[src/rtl/enybul_app.sv]
`default_nettype none
// +--------------------------------------------------------------------------+
// | Module      : enybul_app                                                  |
// | Description : Enemy bullet responder. Launches one bullet per fire        |
// |               request, steps it on step_tick and retires it on a hit, a   |
// |               collision or the grid edge, followed by a cooldown.         |
// | Revision    : 1.0                                                         |
// +--------------------------------------------------------------------------+
module enybul_app #(
    parameter int X_MAX          = 16,
    parameter int Y_MAX          = 20,
    parameter int COOLDOWN_TICKS = 2
) (
    input  logic       clk,
    input  logic       rst,
    input  logic       step_tick,
    input  logic       enybul_state,
    input  logic       tank_state,
    input  logic [4:0] enytank_xpos,
    input  logic [4:0] enytank_ypos,
    input  logic [1:0] tank_dir,
    input  logic [4:0] mytank_xpos,
    input  logic [4:0] mytank_ypos,
    input  logic       mybul_state,
    input  logic [4:0] mybul_x,
    input  logic [4:0] mybul_y,
    output logic       enybul_state_feedback,
    output logic [4:0] enybul_x,
    output logic [4:0] enybul_y,
    output logic [1:0] enybul_dir,
    output logic       enybul_visible,
    output logic       mytank_hit,
    output logic       bul_collide
);

    localparam logic [1:0] ST_IDLE = 2'd0;
    localparam logic [1:0] ST_FLY  = 2'd1;
    localparam logic [1:0] ST_COOL = 2'd2;

    localparam logic [1:0] C_DIR_UP    = 2'b00;
    localparam logic [1:0] C_DIR_DOWN  = 2'b01;
    localparam logic [1:0] C_DIR_LEFT  = 2'b10;

    localparam logic [4:0] C_X_MAX     = 5'(X_MAX);
    localparam logic [4:0] C_Y_MAX     = 5'(Y_MAX);
    localparam logic [2:0] C_COOL_LOAD = 3'(COOLDOWN_TICKS);

    logic [1:0] r_state;
    logic [2:0] r_cnt;

    logic       w_hit;
    logic       w_collide;
    logic       w_edge;
    logic [4:0] w_next_x;
    logic [4:0] w_next_y;

    // Edge test uses >= so an out-of-range launch cell can never wrap.
    always_comb begin
        w_hit     = (enybul_x == mytank_xpos) && (enybul_y == mytank_ypos);
        w_collide = mybul_state && (enybul_x == mybul_x) && (enybul_y == mybul_y);
        w_next_x  = enybul_x;
        w_next_y  = enybul_y;
        w_edge    = 1'b0;
        case (enybul_dir)
            C_DIR_UP: begin
                if (enybul_y == 5'd0) w_edge = 1'b1;
                else                  w_next_y = enybul_y - 5'd1;
            end
            C_DIR_DOWN: begin
                if (enybul_y >= C_Y_MAX) w_edge = 1'b1;
                else                     w_next_y = enybul_y + 5'd1;
            end
            C_DIR_LEFT: begin
                if (enybul_x == 5'd0) w_edge = 1'b1;
                else                  w_next_x = enybul_x - 5'd1;
            end
            default: begin
                if (enybul_x >= C_X_MAX) w_edge = 1'b1;
                else                     w_next_x = enybul_x + 5'd1;
            end
        endcase
    end

    always_ff @(posedge clk) begin
        if (rst) begin
            r_state     <= ST_IDLE;
            r_cnt       <= 3'd0;
            enybul_x    <= 5'd0;
            enybul_y    <= 5'd0;
            enybul_dir  <= 2'd0;
            mytank_hit  <= 1'b0;
            bul_collide <= 1'b0;
        end else begin
            mytank_hit  <= 1'b0;
            bul_collide <= 1'b0;
            case (r_state)
                ST_IDLE: begin
                    // A coincident step_tick is deliberately not used here.
                    if (enybul_state && tank_state) begin
                        enybul_x   <= enytank_xpos;
                        enybul_y   <= enytank_ypos;
                        enybul_dir <= tank_dir;
                        r_state    <= ST_FLY;
                    end
                end
                ST_FLY: begin
                    if (w_hit) begin
                        mytank_hit <= 1'b1;
                        r_state    <= ST_COOL;
                        r_cnt      <= C_COOL_LOAD;
                    end else if (w_collide) begin
                        bul_collide <= 1'b1;
                        r_state     <= ST_COOL;
                        r_cnt       <= C_COOL_LOAD;
                    end else if (step_tick) begin
                        if (w_edge) begin
                            r_state <= ST_COOL;
                            r_cnt   <= C_COOL_LOAD;
                        end else begin
                            enybul_x <= w_next_x;
                            enybul_y <= w_next_y;
                        end
                    end
                end
                ST_COOL: begin
                    if (r_cnt == 3'd0)  r_state <= ST_IDLE;
                    else if (step_tick) r_cnt   <= r_cnt - 3'd1;
                end
                default: r_state <= ST_IDLE;
            endcase
        end
    end

    assign enybul_state_feedback = (r_state != ST_IDLE);
    assign enybul_visible        = (r_state == ST_FLY);

endmodule
`default_nettype wire

[config.mk]
export PLATFORM = ihp-sg13g2
export DESIGN_NAME = enybul_app
export DESIGN_NICKNAME = d
export VERILOG_FILES = /design/src/rtl/enybul_app.sv
export SDC_FILE = /design/constraint.sdc
export NUM_CORES = 1
export LEC_CHECK = 0
export ABC_AREA = 1
export BUFFER_PORTS_ARGS = -buffer_cell sg13g2_buf_2
export CAP_MARGIN = 5
export CORE_MARGIN = 22
export CORE_UTILIZATION = 45
export CTS_CLUSTER_SIZE = 5
export DETAILED_ROUTE_END_ITERATION = 7
export PLACE_DENSITY = 0.73
export REMOVE_ABC_BUFFERS = 1
export SYNTH_ARGS = -nofsm -noshare
export SYNTH_HDL_FRONTEND = slang
export SYNTH_SLANG_ARGS = --single-unit
export TNS_END_PERCENT = 5
[constraint.sdc]
create_clock -name clk -period 2.3 [get_ports clk]
set_clock_uncertainty 0.05 [all_clocks]
set_input_delay 0.345 -clock clk [delete_from_list [all_inputs] [get_ports clk]]
set_output_delay 0.345 -clock clk [all_outputs]
set_load 0.01 [all_outputs]
==> results of run 1 <==
-- worst register-to-register path: cells and delay by family, from the launching register on --
family	cells	stage delay [ps]
AOI/OAI and AO/OA	2	240
buffers and inverters	5	650
DFF	1	220
and+or+nand+nor	3	360
-- metal layers --
layer   vias to the layer above  part of all wire, %  wire, um
Metal2                      810                   54      4084
Metal4                        4                  2.2       170
Metal5                        -                0.079         6
Metal1                     1040                    -         -
Metal3                       31                   44      3300
-- layout make-up --
class                           instances  area [um^2]  area share [%]
Multi-Input combinational cell        223         1970           51.25
Sequential cell                        19        930.8           24.21
Timing Repair Buffer                   61        538.9           14.02
Clock buffer                            5        72.58           1.888
Clock inverter                          1        5.443          0.1416
Tie cell                               19        137.9           3.587
Inverter                               32        188.7           4.908
-- power groups by stage --
| stage | clock network, mW | logic (mW) | registers [mW] |
|---|---|---|---|
| after global placement | 0 | 0.252 | 0.504 |
| after detailed placement | 0 | 0.255 | 0.504 |
| after CTS | 0.164 | 0.256 | 0.499 |
| after floorplan | 0 | 0.162 | 0.506 |
| final | 0.159 | 0.257 | 0.499 |
| after global routing | 0.177 | 0.287 | 0.501 |
-- sequential cells by signal, indices dropped and copies added (netlist names) --
register and count:
r_cnt 3, enybul_x 5, enybul_y 5, mytank_hit 1, r_state 2, bul_collide 1
enybul_dir 2
-- per-stage QoR --
step	instance area (um^2)	worst slack [ps]
finish	3845	654.7
global route	3845	521.7
CTS	3845	684.0
global placement	3767	716.8
floorplan	3228	872.6
detailed placement	3767	721.4
-- synth_stat cells (all sizes together) --
| library cell | instances | area (um^2) |
|---|---|---|
| a21o | 1 | 12.70 |
| and2 | 1 | 9.072 |
| dfrbpq | 19 | 930.8 |
| nand4 | 2 | 21.77 |
| buf | 6 | 92.53 |
| a22oi | 3 | 32.55 |
| nor2b | 13 | 117.9 |
| xnor2 | 13 | 188.7 |
| nor3 | 10 | 97.98 |
| nand3 | 15 | 136.1 |
| inv | 32 | 188.7 |
| nand2 | 63 | 468.1 |
| nand2b | 9 | 87.09 |
| o21ai | 11 | 99.79 |
| nor2 | 51 | 384.7 |
| nor4 | 1 | 10.89 |
| xor2 | 3 | 43.55 |
| tiehi | 1 | 7.258 |
| a21oi | 26 | 246.8 |
| nand3b | 1 | 12.70 |
-- cells by family after synthesis --
| logic type | after synthesis | synth area share (%) |
|---|---|---|
| AO/OA/AOI/OAI | 41 | 12.28 |
| flip-flops | 19 | 29.18 |
| buffers and inverters | 38 | 8.817 |
| other | 1 | 0.2275 |
| AND/OR/NAND/NOR | 166 | 42.21 |
| XOR/XNOR | 16 | 7.281 |
-- worst max-delay path by stage --
stage,startpoint,to,slack [ps]
after CTS,r_state[0],enybul_x[4],680
after floorplan,r_state[0],r_cnt[1],870
after detailed placement,r_state[0],enybul_x[1],720
after global routing,r_state[0],enybul_x[4],520
after global placement,r_state[0],enybul_x[2],720
final,r_state[0],enybul_x[1],650
-- layout by cell type, fill, tap and decap left out, drive strengths merged, types with 9 or more instances in the layout --
cell / netlist / routed
nor3: 10 / 10
o21ai: 11 / 11
a21oi: 26 / 26
nand2b: 9 / 9
xnor2: 13 / 13
tiehi: 1 / 19
buf: 6 / 66
nand3: 15 / 15
nor2b: 13 / 13
nand2: 63 / 63
inv: 32 / 33
dfrbpq: 19 / 19
nor2: 51 / 51
==> impl_metrics.json, run 1 <==
{
  "nets": 399,
  "critPathKind": "flip-flop to flip-flop",
  "cp_cell_sequence": "inv_1 > nor2_1 > buf_1 > inv_1 > buf_1 > a21oi_1 > inv_1 > nand2_2 > nand2_1 > a21oi_1",
  "rr_endpoint": "enybul_x[1]",
  "cts_buffers": 5,
  "grt_pass1_vias": 1882,
  "core_area_um2": 6985,
  "path_common_cell": "inv_1",
  "gp_congestion": 0.5099,
  "hold_violations": 0,
  "vias": 1885,
  "p_clk_share_pct": 17.4,
  "leakagePower_nw": 200.4,
  "start_kind": "flip-flop",
  "tightestPinTransition_ps": 276.9,
  "taps": 0,
  "r2r_cells": 10,
  "grt_pass1_wl_um": 11480,
  "dieArea_um2": 16430,
  "clk_pin_slew_ps": 40,
  "clockBufferDepth": 2,
  "ys_seq_area_share_pct": 29.18,
  "tns_ps": 0,
  "fin_hold_ws_ps": 232.0,
  "holdBufCountCts": 0,
  "p_total_mw": 0.9145,
  "syn_avg_cell_area_um2": 11.35,
  "cp_top_family": "buffers and inverters",
  "fmax_ghz": 0.6078,
  "ir_drop_v": 0.004609,
  "wl_per_cell_um": 21.00,
  "internal_power_mw": 0.6671,
  "ys_warn_count": 1,
  "hold_path_end": "r_cnt[2]",
  "drive_above_1_share_pct": 20.28,
  "viasPerCell": 5.236,
  "layout.cells.non_filler": 360,
  "boundaryPins": 54,
  "holdPathStages": 2,
  "syn_to_final_growth_pct": 20.53,
  "start_util_pct": 45.66,
  "fill_cells": 467,
  "slew_violations": 0,
  "worst_path_max_delay_cell": "dfrbpq_1",
  "status": "completed",
  "drv_fanout": 0,
  "p_per_area_nw_per_um2": 237.9,
  "yosys_register_bits": 19,
  "row_count": 22,
  "hp-start": "r_cnt[2]",
  "metal4_usage_pct": 0,
  "die_h_um": 128.2,
  "period_minus_slack_ps": 1645,
  "drt_iter0_drc": 88,
  "ctsResizeCount": 0,
  "synth_cell_types": 28,
  "clock_latency_ps": 190,
  "root_buffer": "buf_4",
  "timing.rr.start": "r_state[0]",
  "io_buffers": 53,
  "cts_sinks": 19,
  "setup_viol": 0,
  "cts_max_level": 2,
  "hp-class": "flip-flop to flip-flop",
  "critPathCaptureType": "flip-flop",
  "hpwl_um": 6426,
  "use_metal3_pct": 9.982,
  "fin_crit_sh_pct": 71.53,
  "grt_busiest_layer": "Metal2",
  "cts_tree": "done",
  "placedCellCount": 354,
  "wl_um": 7561,
  "drtAntennaViolNets": 0,
  "drv_cap": 0,
  "grt_max_degree": 9,
  "syn_inst": 281,
  "power_frac_comb_pct": 28.1,
  "diodes": 0,
  "swShare_pct": 27.04,
  "worstPathRequired_ps": 2310,
  "relSlewSlack_pct": 88.95,
  "rsz0062_at_grt": "no",
  "power.share.sequential_pct": 54.6,
  "p_sw_mw": 0.2473,
  "slowest_delay_ps": 220,
  "r2r_setup_slack_ps": 650,
  "drc": 0,
  "crit_buf_inv": 5,
  "firstDrtPassIters": 4,
  "cp.depth": 10,
  "post_cts.repair.setup_buffers": 0,
  "crit_path_max_fanout": 8,
  "antenna_found_initial": 0,
  "grt.overflow.total": 0,
  "use_metal2_pct": 16.24,
  "die_w_um": 128.2,
  "fin_util_pct": 55.04,
  "worstPathArrival_ps": 1650,
  "syn-cell-area_um2": 3190,
  "grtUsageTotal_pct": 6.355
}
(Power assumes the default switching activity.)
==> run 2, diff against run 1 <==
Settings changed: ABC_AREA 1 to 0, PLACE_DENSITY 0.73 to 0.74.
Clock period 2.3 ns to 1.6 ns, I/O delays scaled along.
==> run 2 against run 1 <==
  * Hold slack worse by 66 ps
  * Via count shrank 12%
  * Fmax increased by 12%
  * Global-route usage about the same
  * Final area is 6.8% lower
  * Power grew 31%
==> impl_metrics.json, run 2 <==
{
  "grt_pass1_wl_um": 10820,
  "reg.largest.list": "enybul_x x5, enybul_y x5, r_cnt x3",
  "clockBufferDepth": 2,
  "yosys_register_bits": 19,
  "nets": 331,
  "yosysTopAreaCell": "dfrbpq_1",
  "critPathCaptureType": "flip-flop",
  "r2r_cells": 6,
  "boundaryPins": 54,
  "fin_ws_ps": 137.5,
  "preCtsSetupSlack_ps": 153.6,
  "ys_seq_area_share_pct": 31.69,
  "core_area_um2": 6401,
  "tightestPinTransition_ps": 304.6,
  "clock_latency_ps": 190,
  "fin_crit_sh_pct": 91.41,
  "synth_compound_gate_area_share_pct": 17.23,
  "wl_per_cell_um": 24.18,
  "cts_buffers": 5,
  "cts_max_level": 2,
  "drtAntennaViolNets": 0,
  "firstDrtPassIters": 4,
  "hold_violations": 0,
  "synth_comb_area_leader": "simple AND/OR/NAND/NOR gates",
  "relSlewSlack_pct": 87.85,
  "viasPerCell": 5.682,
  "synthTopCellsByArea": "dfrbpq_1, xnor2_1, nand2_1",
  "critPathKind": "flip-flop to flip-flop",
  "taps": 0,
  "dieArea_um2": 15570,
  "status": "completed",
  "synth_top_cell_area_share_pct": 31.69,
  "holdBufCountCts": 0,
  "ys_warn_count": 1,
  "start_kind": "flip-flop",
  "antenna_found_initial": 0,
  "holdPathStages": 3,
  "syn_avg_cell_area_um2": 14.06,
  "clk_pin_slew_ps": 40,
  "syn_to_final_growth_pct": 21.93,
  "grt.overflow.total": 0,
  "diodes": 0,
  "fin_hold_ws_ps": 166.1,
  "fmax_ghz": 0.6838,
  "synthMuxAreaShare_pct": 3.150,
  "cts_tree": "done",
  "final_common_cell": "buf_2",
  "synth_cell_types": 31,
  "placedCellCount": 286,
  "start_util_pct": 45.89,
  "grt_max_degree": 9,
  "grtUsageTotal_pct": 6.331,
  "r2r_setup_slack_ps": 140,
  "leakagePower_nw": 187.4,
  "grt_pass1_vias": 1679,
  "rsz0062_at_grt": "no",
  "crit_path_max_fanout": 7,
  "cp_cell_sequence": "xnor2_1 > nand4_1 > nor4_2 > or3_1 > o21ai_1 > mux2_1",
  "period_minus_slack_ps": 1462,
  "yosys-top-cells-count": "nand2_1, xnor2_1, dfrbpq_1",
  "synth_flop_cell": "dfrbpq_1",
  "row_count": 21,
  "wl_um": 7062,
  "fill_cells": 395,
  "drt_iter0_drc": 80,
  "synth-xor-area-share_pct": 11.86,
  "die_w_um": 124.8,
  "io_buffers": 53,
  "slowest_delay_ps": 280,
  "drc": 0,
  "syn_inst": 209,
  "ir_drop_v": 0.004848,
  "worst_path_max_delay_cell": "dfrbpq_1",
  "worstPathArrival_ps": 1480,
  "root_buffer": "buf_4",
  "slew_violations": 0,
  "hp-class": "primary input to flip-flop",
  "gp_congestion": 0.5982,
  "final_cell_mix": "buf_2, xnor2_1, nand2_1, dfrbpq_1, tiehi",
  "drv_fanout": 0,
  "drive_above_1_share_pct": 20.89,
  "setup_viol": 0,
  "p_per_area_nw_per_um2": 334.4,
  "hpwl_um": 5879,
  "post_cts.repair.setup_buffers": 0,
  "syn-cell-area_um2": 2938,
  "drv_cap": 0,
  "vias": 1659,
  "die_h_um": 124.8,
  "synth-simple-area-share_pct": 28.91,
  "cts_sinks": 19,
  "ctsResizeCount": 0,
  "layout.cells.non_filler": 292,
  "worstPathRequired_ps": 1620
}
-- run 2: changes by cell type after synthesis, sizes merged, moves of 6 or more --
cell   delta
nand2    -43
nor2     -35
inv      -27
a21oi    -11
a21o     +10
nand3     -9
and2      +8
xnor2     +7
buf       +6
nor2b     -6
or2       +6
-- run 2: through the flow --
step | util, % | total power [mW] | area, um^2 | TNS [ps]
floorplan | - | 0.8608 | 2892 | -36.77
global placement | 54.73 | 0.9676 | 3504 | 0
detailed placement | 54.73 | 0.9704 | 3504 | 0
CTS | 55.95 | 1.203 | 3582 | 0
global route | 55.95 | 1.255 | 3582 | 0
finish | 55.95 | 1.198 | 3582 | 0
-- run 2: power by group --
group | switching (mW) | total (mW) | internal, mW
Combinational | 0.136 | 0.261 | 0.125
Clock | 0.115 | 0.232 | 0.117
Sequential | 0.0300 | 0.705 | 0.675
Total | 0.281 | 1.20 | 0.917
-- run 2: logic make-up after synthesis --
| kind of cell | after synthesis |
|---|---|
| AO/OA/AOI/OAI | 48 |
| AND/OR/NAND/NOR | 95 |
| multiplexers | 5 |
| flip-flops | 19 |
| XOR/XNOR | 24 |
| other | 1 |
| buffers and inverters | 17 |
-- run 2: cell type report --
type | instances | area, um^2 | share of cell area (%)
Clock buffer | 5 | 72.58 | 2.026
Tie cell | 19 | 137.9 | 3.850
Clock inverter | 1 | 5.443 | 0.1520
Multi-Input combinational cell | 172 | 1796 | 50.15
Inverter | 5 | 27.22 | 0.7599
Timing Repair Buffer | 71 | 611.5 | 17.07
Sequential cell | 19 | 930.8 | 25.99
-- run 2: metal layers --
| metal | global-route usage, % | routed length, um |
|---|---|---|
| Metal4 | 0 | 194 |
| Metal3 | 10.50 | 3370 |
| Metal2 | 15.42 | 3497 |
| Metal5 | 0 | 0 |
-- run 2: worst paths after layout --
path,startpoint,end
max,enybul_y[0],enybul_x[1]
min,tank_dir[0],enybul_dir[0]
max reg2reg,enybul_y[0],enybul_x[1]
min reg2reg,r_state[0],r_state[0]
-- run 2: critical path: cells and delay by family, from the launching register on --
| kind | cells | cell delay [ps] |
|---|---|---|
| AO/OA/AOI/OAI | 1 | 110 |
| XOR/XNOR | 1 | 140 |
| flip-flops | 1 | 280 |
| multiplexers | 1 | 160 |
| AND/OR/NAND/NOR | 3 | 600 |
